===== src/rtl/uart_pkg.sv =====
// Shared UART definitions: parity modes, frame FSM states and the parity helper.
// The matching receiver imports the same package.
package uart_pkg;

   localparam int unsigned PARITY_NONE   = 0;
   localparam int unsigned PARITY_ODD    = 1;
   localparam int unsigned PARITY_EVEN   = 2;
   localparam int unsigned MAX_DATA_BITS = 9;

   typedef enum logic [2:0] {
      StIdle,
      StStart,
      StData,
      StParity,
      StStop
   } uart_state_e;

   // Unused upper bits are zero, so they do not disturb the reduction.
   function automatic logic parity_bit(logic [MAX_DATA_BITS-1:0] data, int unsigned mode);
      logic p;
      p = 1'b0;
      if (mode == PARITY_ODD) begin
         p = ~^data;
      end else if (mode == PARITY_EVEN) begin
         p = ^data;
      end
      return p;
   endfunction

endpackage


===== src/rtl/uart_sync_fifo.sv =====
// Single-clock FIFO with occupancy count; push is ignored when full, pop when empty.
module uart_sync_fifo #(
   parameter int unsigned WIDTH = 8,
   parameter int unsigned DEPTH = 4
) (
   input  logic                     clk,
   input  logic                     rst,
   input  logic                     push_i,
   input  logic [WIDTH-1:0]         data_i,
   input  logic                     pop_i,
   output logic [WIDTH-1:0]         data_o,
   output logic                     full_o,
   output logic                     empty_o,
   output logic [$clog2(DEPTH):0]   count_o
);

   localparam int unsigned PtrW = $clog2(DEPTH);
   localparam int unsigned CntW = PtrW + 1;

   logic [WIDTH-1:0] mem_q [DEPTH];
   logic [PtrW-1:0]  wr_ptr_q, rd_ptr_q;
   logic [CntW-1:0]  count_q;
   logic             do_push, do_pop;

   assign full_o  = (count_q == CntW'(DEPTH));
   assign empty_o = (count_q == '0);
   assign do_push = push_i && !full_o;
   assign do_pop  = pop_i && !empty_o;
   assign data_o  = mem_q[rd_ptr_q];
   assign count_o = count_q;

   // Pointers wrap naturally because DEPTH is a power of two.
   always_ff @(posedge clk or posedge rst) begin
      if (rst) begin
         wr_ptr_q <= '0;
         rd_ptr_q <= '0;
         count_q  <= '0;
      end else begin
         if (do_push) wr_ptr_q <= wr_ptr_q + 1'b1;
         if (do_pop)  rd_ptr_q <= rd_ptr_q + 1'b1;
         if (do_push && !do_pop) begin
            count_q <= count_q + 1'b1;
         end else if (do_pop && !do_push) begin
            count_q <= count_q - 1'b1;
         end
      end
   end

   always_ff @(posedge clk) begin
      if (do_push) mem_q[wr_ptr_q] <= data_i;
   end

endmodule


===== src/rtl/uart_tx_fifo.sv =====
// UART transmitter behind a small input FIFO. Frame: start, data LSB first,
// optional parity, STOP_BITS stop bits; back-to-back frames have no idle gap.
module uart_tx_fifo
   import uart_pkg::*;
#(
   parameter int unsigned CLK_FREQ   = 100_000_000,
   parameter int unsigned BAUD_RATE  = 9600,
   parameter int unsigned DATA_BITS  = 8,
   parameter int unsigned PARITY     = 0,
   parameter int unsigned STOP_BITS  = 1,
   parameter int unsigned FIFO_DEPTH = 4
) (
   input  logic                          clk,
   input  logic                          rst,
   input  logic [DATA_BITS-1:0]          data_in,
   input  logic                          data_valid,
   output logic                          data_ready,
   output logic                          tx_out,
   output logic                          tx_busy,
   output logic [$clog2(FIFO_DEPTH):0]   fifo_count
);

   localparam int unsigned BitPeriod = CLK_FREQ / BAUD_RATE;
   localparam int unsigned BaudW     = (BitPeriod > 1) ? $clog2(BitPeriod) : 1;
   localparam int unsigned BitW      = $clog2(DATA_BITS + 1);

   if (BitPeriod < 2) begin : g_bad_baud
      $error("uart_tx_fifo: CLK_FREQ/BAUD_RATE must be at least 2");
   end
   if (DATA_BITS < 5 || DATA_BITS > MAX_DATA_BITS) begin : g_bad_data
      $error("uart_tx_fifo: DATA_BITS must be 5..9");
   end
   if (PARITY > PARITY_EVEN) begin : g_bad_parity
      $error("uart_tx_fifo: PARITY must be 0, 1 or 2");
   end
   if (STOP_BITS != 1 && STOP_BITS != 2) begin : g_bad_stop
      $error("uart_tx_fifo: STOP_BITS must be 1 or 2");
   end
   if (FIFO_DEPTH < 2 || (FIFO_DEPTH & (FIFO_DEPTH - 1)) != 0) begin : g_bad_depth
      $error("uart_tx_fifo: FIFO_DEPTH must be a power of two >= 2");
   end

   uart_state_e          state_q, state_d;
   logic [BaudW-1:0]     baud_q, baud_d;
   logic [BitW-1:0]      bit_q, bit_d;
   logic [DATA_BITS-1:0] shift_q, shift_d;
   logic                 par_q, par_d;
   logic                 tx_q, tx_d;
   logic                 load;
   logic                 baud_tick;
   logic                 fifo_push, fifo_pop, fifo_full, fifo_empty;
   logic [DATA_BITS-1:0] fifo_data;

   assign data_ready = !fifo_full;
   assign fifo_push  = data_valid && data_ready;
   assign baud_tick  = (baud_q == BaudW'(BitPeriod - 1));
   assign tx_out     = tx_q;
   assign tx_busy    = (state_q != StIdle);

   uart_sync_fifo #(
      .WIDTH (DATA_BITS),
      .DEPTH (FIFO_DEPTH)
   ) u_fifo (
      .clk     (clk),
      .rst     (rst),
      .push_i  (fifo_push),
      .data_i  (data_in),
      .pop_i   (fifo_pop),
      .data_o  (fifo_data),
      .full_o  (fifo_full),
      .empty_o (fifo_empty),
      .count_o (fifo_count)
   );

   always_comb begin
      state_d  = state_q;
      baud_d   = baud_q;
      bit_d    = bit_q;
      shift_d  = shift_q;
      par_d    = par_q;
      load     = 1'b0;
      fifo_pop = 1'b0;
      tx_d     = 1'b1;

      if (state_q == StIdle) begin
         baud_d = '0;
         load   = !fifo_empty;
      end else if (!baud_tick) begin
         baud_d = baud_q + 1'b1;
      end else begin
         baud_d = '0;
         bit_d  = '0;
         unique case (state_q)
            StStart:  state_d = StData;
            StData: begin
               if (bit_q == BitW'(DATA_BITS - 1)) begin
                  state_d = (PARITY != PARITY_NONE) ? StParity : StStop;
               end else begin
                  bit_d   = bit_q + 1'b1;
                  shift_d = shift_q >> 1;
               end
            end
            StParity: state_d = StStop;
            StStop: begin
               if (bit_q == BitW'(STOP_BITS - 1)) begin
                  load    = !fifo_empty;
                  state_d = StIdle;
               end else begin
                  bit_d = bit_q + 1'b1;
               end
            end
            default:  state_d = StIdle;
         endcase
      end

      // Popping straight into START keeps consecutive frames gap-free.
      if (load) begin
         fifo_pop = 1'b1;
         shift_d  = fifo_data;
         par_d    = parity_bit(MAX_DATA_BITS'(fifo_data), PARITY);
         state_d  = StStart;
      end

      unique case (state_d)
         StStart:  tx_d = 1'b0;
         StData:   tx_d = shift_d[0];
         StParity: tx_d = par_d;
         default:  tx_d = 1'b1;
      endcase
   end

   always_ff @(posedge clk or posedge rst) begin
      if (rst) begin
         state_q <= StIdle;
         baud_q  <= '0;
         bit_q   <= '0;
         shift_q <= '0;
         par_q   <= 1'b0;
         tx_q    <= 1'b1;
      end else begin
         state_q <= state_d;
         baud_q  <= baud_d;
         bit_q   <= bit_d;
         shift_q <= shift_d;
         par_q   <= par_d;
         tx_q    <= tx_d;
      end
   end

endmodule


===== config.mk =====
export PLATFORM = ihp-sg13g2
export DESIGN_NAME = uart_tx_fifo
export DESIGN_NICKNAME = d
export VERILOG_FILES = /design/src/rtl/uart_pkg.sv /design/src/rtl/uart_sync_fifo.sv /design/src/rtl/uart_tx_fifo.sv
export SDC_FILE = /design/constraint.sdc
export NUM_CORES = 1
export LEC_CHECK = 0
export BUFFER_PORTS_ARGS = -buffer_cell sg13g2_buf_2
export CAP_MARGIN = 40
export CORE_UTILIZATION = 57
export CTS_CLUSTER_SIZE = 8
export DETAILED_ROUTE_END_ITERATION = 7
export PLACE_DENSITY = 0.78
export SLEW_MARGIN = 10
export SYNTH_ARGS = -nofsm -noshare
export SYNTH_HDL_FRONTEND = slang
export SYNTH_SLANG_ARGS = --single-unit
export TNS_END_PERCENT = 30

===== constraint.sdc =====
create_clock -name clk -period 1.9 [get_ports clk]
set_input_delay 0.19 -clock clk [delete_from_list [all_inputs] [get_ports clk]]
set_output_delay 0.19 -clock clk [all_outputs]
set_load 0.02 [all_outputs]

==> results.txt, run 1 <==
run status - complete, but fails checks
failing checks - fanout limit
synthesized flop and latch total - 70
CTS Buf Count - 17
initial antenna violation count - 0
setup TNS - 0 ns
vias in the first global route - 2320
CP Data Required Time - 2.11 ns
CTS max path bufs - 2
power per cell area - 722 nW/µm²
GR Overflow Total - 0
largest family of logic cells by synthesized area - multiplexers
fmax - 637 MHz
P&R area growth vs syn - 13.0%
die area - 19300 µm²
RSZ-0062 raised after global routing - false
Ports - 17
Worst Tran Pin Value - 0.405 ns
CTS tree - built
Final Wtd Congestion - 0.460
most used cell, CP - buf_1
number of max-cap violations - 0
Sw Share - 0.206
Setup Viol. Count Final - 0
post-synthesis mux area share - 0.150
internal power component - 3.98 mW
# hold bufs at CTS - 0
GRT Total Usage - 0.0652
worst vdd ir - 0.00701 V
post-synthesis xor/xnor area fraction - 0.0496
number of I/O port buffers - 16
DR WL/cell - 22.5 µm
complex-gate fraction of the synthesized area - 0.0531
Crit Path Category - register to register
largest net degree at the start of global routing - 17
total number of vias - 2210
Final Hold Fails - 0
number of iterations in the first detailed-routing pass - 4
Comb power frac - 0.194
Vert. Die Dim - 139 µm
share of the synthesized area in the top cell type - 0.558
ant diodes - 0
startpoint types - register
pre-CTS setup slack - 0.350 ns
CTS clk-pin slew, worst paths - 0.03 ns
CTS sink cnt - 70
Max FO, Critical Path - 8
Syn Inst Count - 296
later-pin clock latency in the skew report - 0.33 ns
simple-gate share of the synthesized area - 0.147
first-pass GRT wire length - 14100 µm
root buf cell - buf_4
share of post-route cells with drive strength above 1 - 0.112
Final HPWL DP - 6290 µm
CP Capture Type - register
final period utilization - 0.826
die extent in x - 139 µm
clock share of power - 0.208
post-route ant nets - 0
CORE AREA - 10500 µm²
Critical Path, Cell by Cell - nand4_1 -> or4_1 -> or2_2 -> buf_1 -> buf_1 -> nor2_1 -> a22oi_1 -> o21ai_1
leakage - 270 nW
initial core utilization - 0.583
Nets - 378
Worst Path Arrival - 1.78 ns
Pins Over Slew Limit - 0
drc violations - 0
Slew HR - 0.838
synthesized area per cell - 20.8 µm²
Crit-path slowest cell - or4_1
First DRT Iteration DRCs - 183
FP Rows - 27
final clock skew - 0.00214 ns
Well Taps - 0
crit-path max cell delay - 0.26 ns
Gates resized, CTS repair - 0
synth unique cells - 36
Routed Wire Length - 8430 µm
Area contributors post-synth - dfrbpq_1 (56%), mux2_1 (9.7%), mux4_1 (5.0%)
H-tree depth - 4
Worst Path Buf+Inv - 2
Largest delay share family, worst path - simple AND/OR/NAND/NOR gates
Post-CTS Setup Repair Bufs - 0
pins over their fanout limit - 1
mapped cell area - 6140 µm²
Tmin final - 1.57 ns
YS warnings - 1
post-route worst setup slack - 0.330 ns
share of total power in sequential cells - 0.598
post-synth top area cell - dfrbpq_1
Seq/Total Area, Yosys - 0.558
Psw - 1.03 mW
vias per cell - 5.89
Tightest Hold Check Type - primary input to register
-- placed cells by master, fill, tap and decap left out, types with 4 or more instances in the layout --
cell type	count
a22oi_1	9
and2_1	6
buf_1	20
buf_2	17
buf_8	16
dfrbpq_1	70
inv_1	24
mux2_1	33
mux4_1	8
nand2_1	21
nand2b_1	5
nand3_1	13
nand4_1	5
nor2_1	24
nor2b_1	4
nor4_1	4
o21ai_1	16
tiehi	32
xnor2_1	16
xor2_1	5
-- cell families after synthesis --
| logic type | Yosys count |
|---|---|
| and+or+nand+nor | 100 |
| DFF | 70 |
| muxes | 42 |
| AOI/OAI and AO/OA | 32 |
| buffers and inverters | 30 |
| xor gates and xnor gates | 21 |
| other | 1 |
-- per-layer routing --
metal   wire length [µm]  up-vias  track usage
Metal1                 -     1212            -
Metal2              4750      964        0.176
Metal3              3510       34       0.0955
Metal4               168        0            0
Metal5                 0        -            0
-- registers in the layout, indices dropped and copies added (netlist names) --
name / flops
u_fifo.rd_ptr_q: 2
par_q: 1
shift_q: 8
state_q: 3
tx_out: 1
u_fifo.wr_ptr_q: 2
u_fifo.mem_q: 32
u_fifo.count_o: 3
bit_q: 4
baud_q: 14
-- power by group through the flow --
stage | logic [mW] | clock network [mW] | registers, mW
2_1_floorplan | 0.824 | 0 | 2.92
3_3_place_gp | 0.948 | 0 | 3.00
3_5_place_dp | 0.975 | 0 | 3.03
4_1_cts | 0.984 | 1.07 | 3.01
5_1_grt | 1.06 | 1.13 | 3.05
6_report | 0.971 | 1.04 | 3.00
-- synth_stat cells --
| master | instances |
|---|---|
| a221oi_1 | 3 |
| a22oi_1 | 9 |
| a21o_1 | 1 |
| nand3_1 | 13 |
| and2_1 | 6 |
| nand2_2 | 1 |
| or3_1 | 1 |
| nor2_2 | 1 |
| or2_1 | 3 |
| nor2_1 | 24 |
| mux4_1 | 8 |
| nand2b_1 | 5 |
| mux2_1 | 33 |
| dfrbpq_1 | 70 |
| tiehi | 1 |
| and3_1 | 2 |
| buf_2 | 1 |
| xnor2_1 | 16 |
| buf_4 | 1 |
| a21oi_1 | 3 |
| xor2_1 | 5 |
| nand3b_1 | 1 |
| inv_1 | 14 |
| nor3_2 | 3 |
| buf_1 | 11 |
| and2_2 | 1 |
| buf_8 | 3 |
| o21ai_1 | 16 |
| nor4_1 | 4 |
| nor3_1 | 1 |
| nor2b_1 | 4 |
| nand2_1 | 21 |
| mux2_2 | 1 |
| or2_2 | 1 |
| or4_1 | 3 |
| nand4_1 | 5 |
-- per-stage QoR --
step | power (mW) | cells | util | hold WS (ns) | area, µm²
6_report | 5.01 | 375 | 0.659 | 0.0715 | 6940
5_1_grt | 5.24 | 375 | 0.659 | 0.0477 | 6940
4_1_cts | 5.06 | 375 | 0.659 | 0.0556 | 6940
3_5_place_dp | 4.00 | 348 | 0.617 | 0.266 | 6490
3_3_place_gp | 3.95 | 348 | 0.617 | 0.263 | 6490
2_1_floorplan | 3.74 | 327 | - | 0.253 | 6370
-- path summary, 6_finish.rpt --
| kind | from | end | slack, ns | cells past startpoint |
|---|---|---|---|---|
| max in group asynchronous | rst | shift_q[2] | 1.29 | 4 |
| max reg2reg | baud_q[0] | bit_q[1] | 0.33 | 8 |
| min in group asynchronous | rst | baud_q[1] | 0.12 | 2 |
| max | baud_q[0] | bit_q[1] | 0.33 | 8 |
| min | data_in[0] | u_fifo.mem_q[2][0] | 0.07 | 2 |
| min reg2reg | par_q | par_q | 0.28 | 1 |
-- final cells by class --
type                    instances  area [µm²]
multi-input cells             195        2460
flip-flops and latches         70        3430
clock inverters                10        54.4
repair buffers                 37         299
fillers                       484        3590
clock buffers                  17         392
tie cells                      32         232
inverters                      14        76.2
-- worst reg2reg max path: cells and delay by family, from the launching register on --
family / cells / stage delay, ns
AND/OR/NAND/NOR: 4 / 0.76
buffers and inverters: 2 / 0.30
flip-flops: 1 / 0.22
AO/OA/AOI/OAI: 2 / 0.16
Power figures use the tool's default switching activity.
==> run 2: changes to the inputs <==
--- a/config.mk
+++ b/config.mk
@@ -5,6 +5,7 @@
 export SDC_FILE = /design/constraint.sdc
 export NUM_CORES = 1
 export LEC_CHECK = 0
+export ABC_AREA = 1
 export BUFFER_PORTS_ARGS = -buffer_cell sg13g2_buf_2
 export CAP_MARGIN = 40
 export CORE_UTILIZATION = 57
==> constraint.sdc (replaced) <==
create_clock -name clk -period 1.5 [get_ports clk]
set_input_delay 0.15 -clock clk [delete_from_list [all_inputs] [get_ports clk]]
set_output_delay 0.15 -clock clk [all_outputs]
set_load 0.02 [all_outputs]
==> run 2 against run 1 <==
Effect of this change:
- design area grew 1.3%
- the run still ends with fanout limit unresolved
- count of clock-buffer cells in the layout is the same
- routed wire length grew 9.1%
- register-to-register slack worse by 0.27 ns
==> results.txt, run 2 <==
max reg flops - 32
number of max-cap violations - 0
complex-gate fraction of the synthesized area - 0.135
run status - complete, but fails checks
Seq/Total Area, Yosys - 0.563
root buf cell - buf_4
GRT Total Usage - 0.0695
ant diodes - 0
CP Data Required Time - 1.72 ns
Final Hold Fails - 0
H-tree depth - 4
largest family of logic cells by synthesized area - simple AND/OR/NAND/NOR gates
Top reg by flops - u_fifo.mem_q
CORE AREA - 10100 µm²
DR WL/cell - 19.0 µm
Vert. Die Dim - 138 µm
CTS max path bufs - 2
initial core utilization - 0.604
vias in the first global route - 2694
final core utilization - 0.696
hold path depth - 3
share of post-route cells with drive strength above 1 - 0.103
largest net degree at the start of global routing - 17
mapped cell area - 6090 µm²
Nets - 487
number of iterations in the first detailed-routing pass - 6
Final Wtd Congestion - 0.463
cells on worst reg2reg path - 9
leakage - 229 nW
fmax - 694 MHz
post-route ant nets - 0
synthesized area per cell - 15.5 µm²
Slew HR - 0.886
FP Rows - 26
Cell Area, Placed - 6540 µm²
startpoint types - register
post-route worst setup slack - 0.0601 ns
later-pin clock latency in the skew report - 0.33 ns
number of I/O port buffers - 16
YS warnings - 1
post-synthesis mux area share - 0
drc violations - 0
Ports - 17
Post-Layout Inst Area - 7030 µm²
Filler cells - 489
Well Taps - 0
setup TNS - 0 ns
flop2flop setup slack - 0.06 ns
Final Instance Count excl. Fillers - 484
Final HPWL DP - 6820 µm
Worst Path Arrival - 1.66 ns
Crit Path Category - register to register
P&R area growth vs syn - 15.4%
CTS sink cnt - 70
post-synth top area cell - dfrbpq_1
commonest non-fill, non-tap cell in the layout - dfrbpq_1
vias per cell - 5.66
# hold bufs at CTS - 0
total number of vias - 2740
share of the synthesized area in the top cell type - 0.563
most frequent cell after synthesis - dfrbpq_1
CTS tree - built
pins over their fanout limit - 1
synth cell count leaders - dfrbpq_1 (70), o21ai_1 (64), nand2_1 (61), inv_1 (54), nor2_1 (30)
register area - 3430 µm²
simple-gate share of the synthesized area - 0.214
synth unique cells - 25
CTS Buf Count - 17
Tightest Hold Check Type - primary input to register
biggest regs - u_fifo.mem_q x32, baud_q x14, shift_q x8
Syn Inst Count - 393
Multi-input gate area - 2220 µm²
Worst Tran Pin Value - 0.286 ns
first-pass GRT wire length - 15000 µm
RSZ-0062 raised after global routing - true
Area contributors post-synth - dfrbpq_1 (56%), o21ai_1 (9.5%), nand2_1 (7.3%)
final clock skew - 0.00378 ns
First DRT Iteration DRCs - 224
Tmin final - 1.44 ns
dpl cells - 451
Pins Over Slew Limit - 0
final period utilization - 0.960
synthesized flop and latch total - 70
initial antenna violation count - 0
Tot Pwr - 5.41 mW
power per cell area - 770 nW/µm²
worst hold margin - 0.0463 ns
pre-CTS setup slack - 0.0796 ns
Setup Viol. Count Final - 0
GR Overflow Total - 0
die area - 19200 µm²
Max FO, Critical Path - 4
Synth Flop Type - dfrbpq_1
post-synthesis xor/xnor area fraction - 0.0143
die extent in x - 138 µm
CTS clk-pin slew, worst paths - 0.03 ns
most frequent cells in the layout - dfrbpq_1 (68), inv_1 (64), o21ai_1 (64)
worst vdd ir - 0.00773 V
Routed Wire Length - 9200 µm
CP Capture Type - register
failing checks - fanout limit
==> run 2: changes by cell type after synthesis, sizes merged, moves of 14 or more <==
cell / before / now
a21oi: 3 / 17
nor3: 4 / 20
inv: 14 / 56
o21ai: 16 / 64
nand2: 22 / 65
mux2: 34 / 0
==> run 2: routing by layer <==
| layer | up-vias | global-route usage | wire length [µm] |
|---|---|---|---|
| Metal5 | - | 0 | 0 |
| Metal4 | 0 | 0 | 210 |
| Metal3 | 55 | 0.0995 | 3680 |
| Metal2 | 1228 | 0.190 | 5310 |
| Metal1 | 1457 | - | - |
==> run 2: layout make-up <==
cell class,instances,share of cell area
inverter,56,0.0459
clock buffer,17,0.0558
sequential,70,0.488
multi-input combinational,252,0.315
timing repair buffer,47,0.0539
clock inverter,10,0.00774
tie,32,0.0330
==> run 2: final timing paths <==
path                                 start                  to
worst min register to register   baud_q[0]           baud_q[0]
max in group asynchronous              rst  u_fifo.wr_ptr_q[0]
min in group asynchronous              rst           baud_q[1]
worst max register to register   baud_q[0]          baud_q[13]
worst min-delay path            data_in[4]  u_fifo.mem_q[3][4]
worst max-delay path             baud_q[0]          baud_q[13]
==> run 2: critical path: stages (launching register included) <==
cell,delay [ns]
dfrbpq_2,0.19
nand2_2,0.06
nor3_2,0.15
nand3_1,0.18
nor3_2,0.16
nand3_1,0.18
nor3_2,0.18
nand2_2,0.09
nand2b_2,0.03
nor2b_2,0.09
==> run 2: kinds of logic (layout without fill, tap and decap cells) <==
logic type,count (synthesis),after routing
other,1,32
DFF,70,70
AOI/OAI and AO/OA,89,89
and+or+nand+nor,157,157
xor gates and xnor gates,6,6
buffers and inverters,70,130
==> run 2: power by group <==
part	internal (mW)	total, mW	switching [mW]
Clock	0.823	1.34	0.515
Sequential	3.14	3.31	0.171
Combinational	0.329	0.762	0.433
==> run 2: timing repair <==
action                     4_1_cts  5_1_grt
setup buffers                    0        6
hold endpoints to repair         0        0
gates resized for setup          0        2
setup endpoints to repair        0        5
==> run 3: changes to the inputs <==
--- a/config.mk
+++ b/config.mk
@@ -8,10 +8,10 @@
 export ABC_AREA = 1
 export BUFFER_PORTS_ARGS = -buffer_cell sg13g2_buf_2
 export CAP_MARGIN = 40
-export CORE_UTILIZATION = 57
+export CORE_UTILIZATION = 47
 export CTS_CLUSTER_SIZE = 8
 export DETAILED_ROUTE_END_ITERATION = 7
-export PLACE_DENSITY = 0.78
+export PLACE_DENSITY = 0.66
 export SLEW_MARGIN = 10
 export SYNTH_ARGS = -nofsm -noshare
 export SYNTH_HDL_FRONTEND = slang
==> run 3 against run 2 <==
Effect of this change:
- sequential share of layout area shrank 0.077 points
- largest power group unchanged
- clock power barely moved
- highest routed layer unchanged
- non-clock buffer count is 1 lower
- combinational power barely moved
- register-to-register slack gained 0.03 ns
- die area up 16%
- largest cell class unchanged
- the flow still finishes with violations (fanout limit)
- critical endpoint unchanged
==> results.txt, run 3 (synthesis results as in run 2) <==
Worst Tran Pin Value - 0.331 ns
commonest non-fill, non-tap cell in the layout - dfrbpq_1
vias per cell - 5.48
drc violations - 0
crit path to - baud_q[13]
Tightest Hold Check Type - primary input to register
CTS clk-pin slew, worst paths - 0.03 ns
Cell Area, Placed - 6540 µm²
ant diodes - 0
final clock skew - 0.00267 ns
die area - 22200 µm²
Ports - 17
max reg flops - 32
CTS Buf Count - 17
reg2reg start - baud_q[0]
Post-Layout Inst Area - 7030 µm²
CORE AREA - 12400 µm²
Psw - 1.10 mW
Setup Viol. Count Final - 0
initial core utilization - 0.491
CTS sink cnt - 70
Crit-path slowest cell - dfrbpq_1
fmax - 711 MHz
most frequent cells in the layout - dfrbpq_1 (70), inv_1 (64), o21ai_1 (64)
RSZ-0062 raised after global routing - true
startpoint types - register
internal power component - 4.30 mW
FP Rows - 29
CP Data Required Time - 1.72 ns
CTS max path bufs - 2
Critical Path Start - baud_q[0]
Comb power frac - 0.141
pre-CTS setup slack - 0.0877 ns
Final Wtd Congestion - 0.463
crit-path max cell delay - 0.20 ns
CP Capture Type - register
vias in the first global route - 2670
# hold bufs at CTS - 0
clock share of power - 0.248
first-pass GRT wire length - 15300 µm
P&R area growth vs syn - 15.4%
Slew HR - 0.868
pins over their fanout limit - 1
Final Hold Fails - 0
Crit Path Category - register to register
H-tree depth - 4
die extent in x - 149 µm
later-pin clock latency in the skew report - 0.33 ns
biggest regs - u_fifo.mem_q x32, baud_q x14, shift_q x8
Well Taps - 0
CTS tree - built
First DRT Iteration DRCs - 140
final period utilization - 0.938
worst vdd ir - 0.00839 V
Pins Over Slew Limit - 0
cells on worst reg2reg path - 9
Final HPWL DP - 6620 µm
run status - complete, but fails checks
largest net degree at the start of global routing - 17
most used cell, CP - nor3_2
DR WL/cell - 18.5 µm
number of iterations in the first detailed-routing pass - 4
initial antenna violation count - 0
Sw Share - 0.204
failing checks - fanout limit
flop2flop setup slack - 0.09 ns
post-route ant nets - 0
share of total power in sequential cells - 0.611
worst r2r dst - baud_q[13]
share of post-route cells with drive strength above 1 - 0.110
Routed Wire Length - 8960 µm
Nets - 486
number of max-cap violations - 0
Vert. Die Dim - 149 µm
Filler cells - 698
GR Overflow Total - 0
number of I/O port buffers - 16
root buf cell - buf_4
Worst Path Arrival - 1.62 ns
Max FO, Critical Path - 4
Tmin final - 1.41 ns
total number of vias - 2649
leakage - 369 nW
Top reg by flops - u_fifo.mem_q
GRT Total Usage - 0.0612
post-route worst setup slack - 0.0932 ns
power per cell area - 769 nW/µm²
Multi-input gate area - 2220 µm²
Tot Pwr - 5.40 mW
Critical Path, Cell by Cell - nand2_2 -> nor3_2 -> nand3_1 -> nor3_2 -> nand3_1 -> nor3_2 -> nand2_2 -> nand2b_2 -> nor2b_2
register area - 3430 µm²
-- run 3: final cells by class --
class,count,area share
Sequential cell,70,0.488
Multi-Input combinational cell,252,0.316
Clock buffer,17,0.0557
Timing Repair Buffer,46,0.0539
Inverter,56,0.0459
Tie cell,32,0.0330
Clock inverter,10,0.00774
-- run 3: timing repair --
action,4_1_cts,5_1_grt
resized for setup,0,1
setup buffers,0,6
endpoints found under the setup margin,0,10
-- run 3: per-stage QoR --
step	util	setup TNS (ns)	hold WS (ns)	instances
3_3_place_gp	0.526	0	0.269	450
4_1_cts	0.562	0	0.0413	477
3_5_place_dp	0.526	0	0.268	450
2_1_floorplan	-	0	0.255	424
5_1_grt	0.566	-0.0440	0.0338	483
6_report	0.566	0	0.0522	483
-- run 3: how the worst min path moves through the flow --
stage	slack, ns	end	start	cells past startpoint
floorplan	0.25	par_q	par_q	1
global placement	0.27	par_q	par_q	1
detailed placement	0.27	par_q	par_q	1
CTS	0.04	u_fifo.mem_q[3][4]	data_in[4]	3
global route	0.03	u_fifo.mem_q[2][7]	data_in[7]	3
finish	0.05	u_fifo.mem_q[3][7]	data_in[7]	3
-- run 3: per-layer routing --
metal | wire [µm] | vias up | share of wire | track usage
Metal3 | 3870 | 20 | 0.43 | 0.0941
Metal2 | 5000 | 1165 | 0.56 | 0.158
Metal4 | 80 | 0 | 0.0089 | 0
Metal5 | 0 | - | 0 | 0
Metal1 | - | 1464 | - | -
-- run 3: worst max-delay path: cells and delay by family, from the launching register on --
| kind | cells | cell delay (ns) |
|---|---|---|
| flip-flops | 1 | 0.20 |
| AND/OR/NAND/NOR | 9 | 1.09 |
-- run 3: power groups by stage --
stage	registers [mW]	clock network [mW]	logic (mW)
global placement	3.32	0	0.736
floorplan	3.31	0	0.546
finish	3.30	1.34	0.761
CTS	3.31	1.37	0.764
detailed placement	3.33	0	0.761
global route	3.34	1.47	0.867
